**src/rtl/multicycle_control.sv**
```systemverilog
// Multicycle CPU control unit: Moore FSM that sequences one instruction at a
// time through fetch, decode, execute, memory and write-back, drives every
// datapath strobe, counts retired instructions and halts on bad encodings.
module multicycle_control #(
    parameter int unsigned COUNT_W = 32
) (
    input  logic               Clock,
    input  logic               Reset,
    input  logic [5:0]         Opcode,
    input  logic [5:0]         Funct,
    output logic               PC_write,
    output logic               Branch,
    output logic               PC_src,
    output logic               Reg_write,
    output logic               Mem_to_reg,
    output logic               Reg_dst,
    output logic               IorD,
    output logic               Mem_write,
    output logic               IR_write,
    output logic               ALU_src_a,
    output logic [1:0]         ALU_src_b,
    output logic [2:0]         ALU_control,
    output logic               Illegal,
    output logic [COUNT_W-1:0] Instr_count
);

    typedef enum logic [3:0] {
        IDLE, FETCH, DECODE, MEM_ADDR, MEM_READ, MEM_WB, MEM_WRITE,
        R_EXEC, R_WB, BRANCH, ADDI_EXEC, ADDI_WB, ORI_EXEC, ORI_WB, ILLEGAL
    } state_t;

    localparam logic [5:0] OP_R    = 6'b000000;
    localparam logic [5:0] OP_LW   = 6'b100011;
    localparam logic [5:0] OP_SW   = 6'b101011;
    localparam logic [5:0] OP_BEQ  = 6'b000100;
    localparam logic [5:0] OP_ADDI = 6'b001000;
    localparam logic [5:0] OP_ORI  = 6'b001101;

    localparam logic [2:0] ALU_AND = 3'b000;
    localparam logic [2:0] ALU_OR  = 3'b001;
    localparam logic [2:0] ALU_ADD = 3'b010;
    localparam logic [2:0] ALU_SUB = 3'b110;
    localparam logic [2:0] ALU_SLT = 3'b111;

    state_t             state_q, state_d;
    logic               store_q, store_d;   // load/store choice captured in DECODE
    logic [COUNT_W-1:0] count_q, count_d;

    // State, store flag and retired counter registers.
    always_ff @(posedge Clock or negedge Reset) begin
        if (!Reset) begin
            state_q <= IDLE;
            store_q <= 1'b0;
            count_q <= '0;
        end else begin
            state_q <= state_d;
            store_q <= store_d;
            count_q <= count_d;
        end
    end

    assign Instr_count = count_q;

    // Next-state, per-state strobe decode and retirement increment.
    always_comb begin
        state_d     = state_q;
        store_d     = store_q;
        count_d     = count_q;
        PC_write    = 1'b0;
        Branch      = 1'b0;
        PC_src      = 1'b0;
        Reg_write   = 1'b0;
        Mem_to_reg  = 1'b0;
        Reg_dst     = 1'b0;
        IorD        = 1'b0;
        Mem_write   = 1'b0;
        IR_write    = 1'b0;
        ALU_src_a   = 1'b0;
        ALU_src_b   = 2'd0;
        ALU_control = ALU_ADD;
        Illegal     = 1'b0;

        unique case (state_q)
            IDLE: begin
                ALU_control = 3'b000;
                state_d     = FETCH;
            end
            FETCH: begin
                IR_write  = 1'b1;
                PC_write  = 1'b1;
                ALU_src_a = 1'b1;
                ALU_src_b = 2'd1;
                state_d   = DECODE;
            end
            DECODE: begin
                ALU_src_a = 1'b1;
                ALU_src_b = 2'd2;
                store_d   = (Opcode == OP_SW);
                case (Opcode)
                    OP_LW, OP_SW: state_d = MEM_ADDR;
                    OP_R:         state_d = R_EXEC;
                    OP_BEQ:       state_d = BRANCH;
                    OP_ADDI:      state_d = ADDI_EXEC;
                    OP_ORI:       state_d = ORI_EXEC;
                    default:      state_d = ILLEGAL;
                endcase
            end
            MEM_ADDR: begin
                ALU_src_b = 2'd2;
                state_d   = store_q ? MEM_WRITE : MEM_READ;
            end
            MEM_READ: begin
                IorD    = 1'b1;
                state_d = MEM_WB;
            end
            MEM_WB: begin
                Reg_write  = 1'b1;
                Mem_to_reg = 1'b1;
                state_d    = FETCH;
                count_d    = count_q + COUNT_W'(1);
            end
            MEM_WRITE: begin
                IorD      = 1'b1;
                Mem_write = 1'b1;
                state_d   = FETCH;
                count_d   = count_q + COUNT_W'(1);
            end
            R_EXEC: begin
                state_d = R_WB;
                case (Funct)
                    6'b100000: ALU_control = ALU_ADD;
                    6'b100010: ALU_control = ALU_SUB;
                    6'b100100: ALU_control = ALU_AND;
                    6'b100101: ALU_control = ALU_OR;
                    6'b101010: ALU_control = ALU_SLT;
                    default:   state_d     = ILLEGAL;
                endcase
            end
            R_WB: begin
                Reg_write = 1'b1;
                Reg_dst   = 1'b1;
                state_d   = FETCH;
                count_d   = count_q + COUNT_W'(1);
            end
            BRANCH: begin
                ALU_control = ALU_SUB;
                Branch      = 1'b1;
                PC_src      = 1'b1;
                state_d     = FETCH;
                count_d     = count_q + COUNT_W'(1);
            end
            ADDI_EXEC: begin
                ALU_src_b = 2'd2;
                state_d   = ADDI_WB;
            end
            ORI_EXEC: begin
                ALU_src_b   = 2'd3;
                ALU_control = ALU_OR;
                state_d     = ORI_WB;
            end
            ADDI_WB, ORI_WB: begin
                Reg_write = 1'b1;
                state_d   = FETCH;
                count_d   = count_q + COUNT_W'(1);
            end
            ILLEGAL: begin
                Illegal = 1'b1;
                state_d = ILLEGAL;
            end
            default: state_d = IDLE;
        endcase
    end

endmodule

```
**config.mk**
```make
export PLATFORM = asap7
export DESIGN_NAME = multicycle_control
export DESIGN_NICKNAME = d
export VERILOG_FILES = /design/src/rtl/multicycle_control.sv
export SDC_FILE = /design/constraint.sdc
export NUM_CORES = 1
export LEC_CHECK = 0
export BUFFER_PORTS_ARGS = -buffer_cell BUFx2_ASAP7_75t_R
export CORE_MARGIN = 1.5
export CORE_UTILIZATION = 55
export CORNER = TC
export DETAILED_ROUTE_END_ITERATION = 16
export GPL_TIMING_DRIVEN = 0
export PLACE_DENSITY = 0.82
export SYNTH_ARGS = -nofsm -noshare
export SYNTH_HDL_FRONTEND = slang
export SYNTH_SLANG_ARGS = --single-unit
```
**constraint.sdc**
```tcl
# times in ps, capacitances in fF
create_clock -name Clock -period 510 [get_ports Clock]
set_clock_uncertainty 10 [all_clocks]
set_input_delay 127.5 -clock Clock [delete_from_list [all_inputs] [get_ports Clock]]
set_output_delay 127.5 -clock Clock [all_outputs]
set_load 2 [all_outputs]
```
Word-level counts from Yosys, hierarchy flattened
Cells that the tools add are included.
{"block": "classes", "n_addsub": 1, "eq_ne": 24, "mux": 16, "n_reduce_logical": 10}
{"operator": "$eq 6x6->1 const B", "count": 7}
{"operator": "$pmux 4 s9", "count": 1}
{"operator": "$add 32x1->32 const B", "count": 1}
{"operator": "$eq 4x4->1 const B", "count": 7}
{"operator": "$pmux 3 s4", "count": 2}
{"operator": "$pmux 4 s5", "count": 1}
{"operator": "$eq 4x3->1 const B", "count": 4}
{"operator": "$eq 6x4->1 const B", "count": 2}
{"operator": "$mux 1", "count": 9}
{"operator": "$eq 4x2->1 const B", "count": 2}
{"operator": "$reduce_or 7->1", "count": 1}
{"operator": "$eq 6x3->1 const B", "count": 1}
{"operator": "$logic_not 6->1", "count": 1}
{"operator": "$pmux 2 s3", "count": 1}
{"operator": "$reduce_or 2->1", "count": 3}
{"operator": "$reduce_or 6->1", "count": 1}
{"operator": "$reduce_or 5->1", "count": 1}
{"operator": "$eq 4x1->1 const B", "count": 1}
{"operator": "$logic_not 4->1", "count": 1}
{"operator": "$reduce_or 4->1", "count": 1}
{"operator": "$mux 3", "count": 1}
{"operator": "$reduce_or 3->1", "count": 1}
{"operator": "$mux 2", "count": 1}
{"block": "totals", "register_bits": 37, "input_bits": 14, "out_inout_bits": 48, "word_cells": 54}

Logic depth before layout (Yosys ltp)
Gate-level depths: netlist of run 1.
{"block": "depth", "word_depth": 4, "depth_mapped": 7, "depth_no_buf": 5}

Worst setup path after synthesis of run 1
Ideal clock, no wire load.
{"block": "synth_timing", "path_kind": "input to output", "startpoint": "input port Funct[2]", "endpoint": "output port ALU_control[0]", "t_arrival_ps": 234.1, "required_ps": 372.5, "setup_slack_ps": 138.4, "path_stages": 4, "n_path_buf": 0, "cell_sequence": "INVx1 -> AND5x1 -> AO32x1 -> AO21x1"}
{"block": "synth_between", "elab_chain_cells": 3, "word_cells_on_any_way": 6, "cone_classes": "eq/ne: 4; mux: 2"}
{"element": "start, declared", "line": "10", "text": "input logic [5:0] Funct,"}
{"element": "$eq 6x6->1", "line": "130", "text": "case (Funct)"}
{"element": "$pmux 3 s4 (*)", "line": "130"}
{"element": "$pmux 3 s4 (*)", "line": "83", "text": "unique case (state_q)"}
{"element": "end, declared", "line": "22", "text": "output logic [2:0] ALU_control,"}
Mark *: on every way between the ends. The rest lies on a longest branch, timed or not.

Final worst setup path of run 1
Same ends and word-level chain as after synthesis.

==> flow_summary.yaml, run 1 <==
status:
  status: "finished, final reports clean"
worst_setup_path:
  worst_setup_path_end_kind: "output port"
  crit_type: "primary input to output port"
  slowest_stage: "AND5x1"
  reg2reg_slack_ps: 183
  crit_path_max_incr_delay_ps: 48
  start_kind: "primary input"
  path_max_fanout: 3
  crit_top_cell: "BUFx2"
  cp.required_ps: 373
  arrival_ps: 279
  worstPathCellList: "BUFx2 -> INVx1 -> AND5x1 -> AO32x1 -> AO21x1 -> BUFx2"
run:
  drv_cap: 0
finish:
  final_cell_mix: "BUFx2 (72), INVx1 (44), DFFASRHQNx1 (37), TIEHIx1 (37), OR4x1 (20)"
  final_common_cell: "BUFx2"
  final-seq-area_sq_um: 14.0
  fin_cells: 408
  diodes: 0
  fillCellCount: 333
  drive_above_1_share_pct: 34.9
  syn_to_final_growth_pct: 24.1
  postLayoutCoreUtil_pct: 71.9
  multiInputGateArea_sq_um: 17.6
  fin_nets: 365
global_route:
  grt_pass1_wl_mm: 1.10
  grt_max_degree: 38
  grt_pass1_vias: 2431
  grt.overflow.total: 0
  gr-usage-all-layers_pct: 6.77
synth:
  syn_area_sq_um: 34.5
  synthTopCellsByArea: "DFFASRHQNx1 (41%), XNOR2x1 (8.1%), XNOR2x2 (6.0%), OR4x1 (5.9%), INVx1 (5.6%)"
  ys_ff_latch: 37
  yosys_warnings: 1
  synth_cell_types: 33
  synthCells: 247
  ys_seq_area_share_pct: 40.6
  synth_top_flop_cell: "DFFASRHQNx1"
  synth_area_leader_cell: "DFFASRHQNx1"
  ys_async_sr_fraction_pct: 100
  syn_area_per_cell_sq_um: 0.140
  yosysTopAreaCellShare_pct: 40.6
floorplanning:
  core_sq_um: 59.6
  die-width_um: 10.9
  dieArea_sq_um: 119
  rows: 28
  initial_core_util_pct: 58.0
  die_h_um: 10.9
  io_pins: 62
timing:
  timing.hold.ws_ps: 53.6
  finalCritPeriodShare_pct: 81.7
  maxSlewHeadroom_pct: 49.3
  finalHoldViolCount: 0
  rsz0062_at_grt: "false"
  tns_ps: 0
  period_needed_ps: 417
  setup-violations-final: 0
  max_freq_mhz: 2400
  slew_viol_final: 0
  worst_slew_pin_slew_ps: 162
pwr:
  irDropWorstVdd_v: 0.00199
  power.density_mw_per_mm2: 6800
  power_leakage_uw: 0.0335
clock_network:
  cts_setup_buffers: 0
  clkLatencyLatePin_ps: 53
  cts-resized-gates: 0
  cts_buffer_depth: 2
  numCtsBuffers: 5
  numClockSinks: 37
  cts_root_buf: "BUFx2"
  h-tree-depth: 2
  clk_pin_slew_ps: 34
  cts_tree: "done"
  cts_hold_buf: 0
placed_design:
  routabilityCongestion: 0.555
  place_hpwl_um: 527
  place_inst: 400
  port_buffers: 61
route:
  wirelength_um: 657
  drt.antenna.violating_nets: 0
  dr_total_vias: 2567
  drc: 0
  wire_per_inst_um: 1.61
  first_iter_violations: 55
  avgViaCountPerCell: 6.29
  dr.pass1.iters: 4
min_path:
  hp-class: "register to register"
==> final timing paths <==
path,to,startpoint,cells past startpoint
worst max-delay path,ALU_control[0],Funct[2],6
worst min-delay path,Instr_count[23]$_DFFE_PN0P_,Instr_count[23]$_DFFE_PN0P_,1
worst max register to register,Instr_count[23]$_DFFE_PN0P_,Instr_count[7]$_DFFE_PN0P_,5
worst min register to register,Instr_count[23]$_DFFE_PN0P_,Instr_count[23]$_DFFE_PN0P_,1
max in group asynchronous,Instr_count[22]$_DFFE_PN0P_,Reset,1
min in group asynchronous,Instr_count[10]$_DFFE_PN0P_,Reset,1
==> Yosys cell counts (6+ instances only) <==
master	number
NOR2x1	7
OR2x2	8
XNOR2x1	16
OR5x1	6
DFFASRHQNx1	37
INVx1	44
XNOR2x2	13
AO21x1	10
OR3x1	16
AND3x1	14
OR4x1	20
AND2x2	13
==> area by class of cell <==
| class | count | share of cell area [%] |
|---|---|---|
| tap | 56 | 3.81 |
| tie | 37 | 3.77 |
| timing repair buffer | 61 | 10.4 |
| clock buffer | 7 | 1.43 |
| inverter | 46 | 4.83 |
| clock inverter | 1 | 0.170 |
| sequential | 37 | 32.7 |
| multi-input combinational | 154 | 41.0 |
| buffer | 9 | 1.94 |
==> where the power goes <==
| group | switching [uW] | internal [uW] |
|---|---|---|
| Combinational | 82.6 | 76.3 |
| Sequential | 12.8 | 72.4 |
| Clock | 28.0 | 19.2 |
==> logic make-up after synthesis <==
| family | after synthesis | synth area share, % |
|---|---|---|
| simple gates | 95 | 26.1 |
| buf+inv | 55 | 8.40 |
| flops | 37 | 40.6 |
| compound gates | 29 | 10.1 |
| xor+xnor | 30 | 14.6 |
| other cells | 1 | 0.127 |
==> worst max-delay path: cells and delay by family <==
kind                   cells  cell delay, ps
and+or+nand+nor            1              48
buffers and inverters      3              53
AOI/OAI and AO/OA          2              50
==> flip-flops by register name (all words and copies together), names as in the netlist <==
signal	cells
Instr_count	32
state_q	4
store_q	1
==> metal layers <==
layer	vias up	global-route usage [%]	routed length, um
M1	977	-	-
M2	1368	14.7	228
M3	177	13.7	330
M4	45	2.88	73
M5	0	1.77	24
M6	0	0	0
M7	-	0	0
==> stage by stage <==
step | total power (uW) | area, sq um | setup WS (ps)
after CTS | 292 | 42.9 | 94.1
after global routing | 304 | 42.9 | 85.9
after detailed placement | 247 | 42.2 | 93.9
after floorplan | 209 | 36.1 | 138
final | 291 | 42.9 | 93.3
after global placement | 246 | 42.2 | 96.5
Note: power is estimated with default switching activity, not from simulation.
==> run 2, diff against run 1 <==
clock period = 395 ps   (was 510 ps; I/O delays follow)
==> flow_summary.yaml, run 2 (synthesized netlist as in run 1, its figures left out) <==
timing:
  finalHoldViolCount: 0
  period_needed_ps: 386
  worst_slew_pin_slew_ps: 162
  setup-violations-final: 0
  maxSlewHeadroom_pct: 49.3
  finalCritPeriodShare_pct: 97.8
  slew_viol_final: 0
  max_freq_mhz: 2590
  fin_ws_ps: 8.58
  rsz0062_at_grt: "false"
  tns_ps: 0
route:
  dr.pass1.iters: 4
  drt.antenna.violating_nets: 0
  dr_total_vias: 2601
  wirelength_um: 660
  wire_per_inst_um: 1.62
  first_iter_violations: 57
  avgViaCountPerCell: 6.38
  drc: 0
pwr:
  power_leakage_uw: 0.0335
  power.density_mw_per_mm2: 8790
  p_total_uw: 377
  irDropWorstVdd_v: 0.00257
worst_setup_path:
  crit_family: "flip-flops"
  crit_type: "register to output port"
  worstRegToRegCells: 5
  worst_setup_path_end_kind: "output port"
  worstPathCellList: "NOR2x1 -> AND2x2 -> AO32x1 -> AOI21x1 -> BUFx2"
  slowest_stage: "DFFASRHQNx1"
  path_max_fanout: 8
  arrival_ps: 278
  cp.required_ps: 286
  crit_path_max_incr_delay_ps: 86
  start_kind: "register"
  path_buf_inv: 1
  crit_cells: 5
global_route:
  grt_max_degree: 38
  gr-usage-all-layers_pct: 6.77
  grt_pass1_wl_mm: 1.10
  grt.overflow.total: 0
  grt_pass1_vias: 2431
clock_network:
  clkLatencyLatePin_ps: 53
  clk_pin_slew_ps: 35
  cts_buffer_depth: 2
  cts_setup_buffers: 0
  numClockSinks: 37
  h-tree-depth: 2
  cts_root_buf: "BUFx2"
  cts_tree: "done"
  numCtsBuffers: 5
finish:
  syn_to_final_growth_pct: 24.2
  drive_above_1_share_pct: 35.2
  diodes: 0
  fin_nets: 365
  largest_reg_flops: 32
  fin_cells: 408
  postLayoutCoreUtil_pct: 72.0
  final_cell_mix: "BUFx2 (72), INVx1 (44), DFFASRHQNx1 (37), TIEHIx1 (37), OR4x1 (20)"
  final_common_cell: "BUFx2"
floorplanning:
  initial_core_util_pct: 58.0
  die_h_um: 10.9
  io_pins: 62
  rows: 28
  dieArea_sq_um: 119
  die-width_um: 10.9
  core_sq_um: 59.6
run:
  drv_cap: 0
placed_design:
  place_hpwl_um: 527
  routabilityCongestion: 0.555
  place_inst: 400
  port_buffers: 61
  place_ws_ps: 36.4
min_path:
  holdPathStages: 1
  hp-class: "register to register"
status:
  status: "finished, final reports clean"
-- run 2: metrics by stage --
| stage | instance area (sq um) | hold WS (ps) |
|---|---|---|
| 4_1_cts | 42.9 | 53.8 |
| 3_5_place_dp | 42.2 | 55.5 |
| 2_1_floorplan | 36.1 | 51.8 |
| 5_1_grt | 42.9 | 56.4 |
| 6_report | 42.9 | 53.6 |
| 3_3_place_gp | 42.2 | 55.7 |
-- run 2: timing repair --
item,in CTS,in global routing
hold buffers,0,0
setup endpoints to repair,0,1
resized for setup,0,1
-- run 2: layer usage --
| metal | wire [um] | track usage [%] | up-vias |
|---|---|---|---|
| M1 | - | - | 975 |
| M2 | 227 | 14.7 | 1392 |
| M3 | 333 | 13.7 | 189 |
| M4 | 74 | 2.88 | 45 |
| M5 | 24 | 1.77 | 0 |
| M6 | 0 | 0 | 0 |
| M7 | 0 | 0 | - |
-- run 2: report_power, final --
part / switching (uW) / total, uW / internal (uW)
logic: 107 / 206 / 98.8
registers: 16.5 / 110 / 93.5
clock network: 36.2 / 61.1 / 24.9
-- run 2: area by class of cell --
class                      count  area [sq um]
buffer                         9         0.831
sequential                    37          14.0
multi-input combinational    154          17.6
timing repair buffer          61          4.45
clock inverter                 1        0.0729
tap                           56          1.63
tie                           37          1.62
inverter                      46          2.07
fill                         334          16.7
clock buffer                   7         0.612
-- run 2: final timing paths --
check,from,end,slack (ps)
max in group asynchronous,Reset,Instr_count[22]$_DFFE_PN0P_,279
min reg2reg,Instr_count[23]$_DFFE_PN0P_,Instr_count[23]$_DFFE_PN0P_,54
min,Instr_count[23]$_DFFE_PN0P_,Instr_count[23]$_DFFE_PN0P_,54
max,state_q[2]$_DFF_PN0_,ALU_control[1],9
max reg2reg,Instr_count[7]$_DFFE_PN0P_,Instr_count[23]$_DFFE_PN0P_,68
min in group asynchronous,Reset,Instr_count[10]$_DFFE_PN0P_,57
==> run 3, diff against run 2 <==
ABC_AREA = 1   (was unset)
PLACE_DENSITY = 0.8   (was 0.82)
==> flow_summary.yaml, run 3 <==
pwr:
  power_frac_clock_pct: 18.4
  swShare_pct: 46.3
  combinationalPowerShare_pct: 56.0
  irDropWorstVdd_v: 0.00220
  power.density_mw_per_mm2: 8330
  p_switching_uw: 192
  p_seq_share_pct: 25.6
  power_leakage_uw: 0.0368
  p_int_uw: 223
finish:
  final_cell_mix: "BUFx2 (68), NOR2x1 (65), NAND2x1 (63)"
  fin_nets: 455
  diodes: 0
  postLayoutCoreUtil_pct: 69.3
  syn_to_final_growth_pct: 21.7
  final_common_cell: "BUFx2"
  drive_above_1_share_pct: 26.7
  fin_cells: 504
  largest_reg_flops: 32
clock_network:
  cts_tree: "done"
  cts_buffer_depth: 2
  numCtsBuffers: 5
  clk_pin_slew_ps: 35
  h-tree-depth: 2
  cts_hold_buf: 0
  cts_root_buf: "BUFx2"
  numClockSinks: 37
  clkLatencyLatePin_ps: 54
floorplanning:
  die_h_um: 11.6
  rows: 31
  io_pins: 62
  core_sq_um: 71.9
  die-width_um: 11.6
  initial_core_util_pct: 57.0
  dieArea_sq_um: 135
worst_setup_path:
  cp.required_ps: 286
  start_kind: "register"
  crit_type: "register to output port"
  worstRegToRegCells: 9
  worst_setup_path_end_kind: "output port"
  path_max_fanout: 6
  arrival_ps: 279
synth:
  synthTopCellsByArea: "DFFASRHQNx1 (34%), NOR2x1 (14%), NAND2x1 (13%), XOR2x2 (7.4%), INVx1 (6.3%)"
  synth_top_flop_cell: "DFFASRHQNx1"
  synth-simple-area-share_pct: 39.6
  yosys.cell_count.top_type: "NOR2x1"
  yosysTopAreaCellShare_pct: 34.3
  yosys_warnings: 1
  synth_cell_types: 30
  syn_area_sq_um: 40.9
  synthCells: 336
  ys_async_sr_fraction_pct: 100
  syn_area_per_cell_sq_um: 0.122
  yosys.area_share.adder_pct: 0
  synth_area_leader_cell: "DFFASRHQNx1"
  synth_xor_area_share_pct: 8.30
  synth-compound-area-share_pct: 9.33
  ys_seq_area_share_pct: 34.3
  ys_top_cells_by_count: "NOR2x1 (66), NAND2x1 (63), INVx1 (59)"
  ys_ff_latch: 37
  synth_comb_area_leader: "simple AND/OR/NAND/NOR gates"
route:
  wire_per_inst_um: 1.55
  drt.antenna.violating_nets: 0
  dr_wl_m3_um: 415
  wirelength_um: 780
  wl_m2_um: 270
  dr_total_vias: 2990
  m4_length_um: 67
  first_iter_violations: 53
  dr.pass1.iters: 4
  drc: 0
  avgViaCountPerCell: 5.93
global_route:
  gr-usage-all-layers_pct: 7.16
  grt.overflow.total: 0
  grt_max_degree: 38
  grt_pass1_wl_mm: 1.28
  grt_pass1_vias: 2825
min_path:
  holdPathStages: 1
  hp-class: "register to register"
timing:
  setup-violations-final: 0
  slew_viol_final: 0
  maxSlewHeadroom_pct: 49.2
  max_freq_mhz: 2580
  tns_ps: 0
  period_needed_ps: 387
  finalCritPeriodShare_pct: 98.1
  finalHoldViolCount: 0
  rsz0062_at_grt: "true"
  worst_slew_pin_slew_ps: 163
placed_design:
  routabilityCongestion: 0.550
  place_hpwl_um: 645
  place_inst: 495
  port_buffers: 61
run:
  drv_cap: 0
status:
  status: "finished, final reports clean"
[run 3: power by group through the flow]
| stage | Combinational [uW] | Clock (uW) | Sequential, uW |
|---|---|---|---|
| after global placement | 227 | 0 | 110 |
| final | 232 | 76.5 | 106 |
| after floorplan | 179 | 0 | 109 |
| after CTS | 232 | 77.5 | 106 |
| after global routing | 245 | 80.7 | 107 |
| after detailed placement | 228 | 0 | 110 |
[run 3: final timing paths]
path / start / end / slack, ps
worst max-delay path: state_q[2]$_DFF_PN0_ / ALU_control[1] / 8
worst min-delay path: Instr_count[1]$_DFFE_PN0P_ / Instr_count[1]$_DFFE_PN0P_ / 51
worst max register to register: state_q[1]$_DFF_PN0_ / Instr_count[19]$_DFFE_PN0P_ / 56
worst min register to register: Instr_count[1]$_DFFE_PN0P_ / Instr_count[1]$_DFFE_PN0P_ / 51
max in group asynchronous: Reset / Instr_count[13]$_DFFE_PN0P_ / 279
min in group asynchronous: Reset / Instr_count[27]$_DFFE_PN0P_ / 61
[run 3: layer usage]
| layer | track usage, % | share of wire (%) | vias up |
|---|---|---|---|
| M7 | 0 | 0 | - |
| M6 | 0 | 0 | 0 |
| M5 | 1.15 | 3.3 | 0 |
| M4 | 2.91 | 8.6 | 40 |
| M3 | 16.1 | 53 | 156 |
| M2 | 14.3 | 35 | 1612 |
| M1 | - | - | 1182 |
[run 3: stage by stage]
step / worst slack, ps / cell area (sq um) / hold WS (ps) / power [uW]
floorplan: 87.0 / 42.5 / 49.7 / 288
global placement: 57.3 / 48.8 / 51.7 / 337
detailed placement: 56.8 / 48.8 / 53.3 / 338
CTS: 8.24 / 49.8 / 51.8 / 416
global route: -0.506 / 49.8 / 54.8 / 432
finish: 7.54 / 49.8 / 51.4 / 415
[run 3: worst max-delay path, cell delays in order (launching register included)]
cell	delay, ps
DFFASRHQNx1	76
INVx3	25
NAND2x1	11
OR3x1	37
NAND2x1	23
AO21x1	22
NAND2x1	9
BUFx2	21
[run 3: cell families (layout without fill, tap and decap cells)]
family                    count (synthesis)  in the layout
DFF                                      37             37
buffers and inverters                    68            138
AOI/OAI and AO/OA                        36             36
and+or+nand+nor                         173            173
xor gates and xnor gates                 21             21
other                                     1             37
[run 3: final cells by class]
cell class / instances / area [sq um]
fill: 411 / 22.0
buffer: 6 / 0.612
tie: 37 / 1.62
sequential: 37 / 14.0
multi-input combinational: 230 / 23.5
tap: 62 / 1.81
timing repair buffer: 62 / 4.53
inverter: 62 / 2.83
clock buffer: 8 / 0.919
[run 3: what timing repair did]
item | 4_1_cts | 5_1_grt
gates resized for setup | 0 | 1
setup buffers | 1 | 0
setup endpoints to repair | 1 | 1
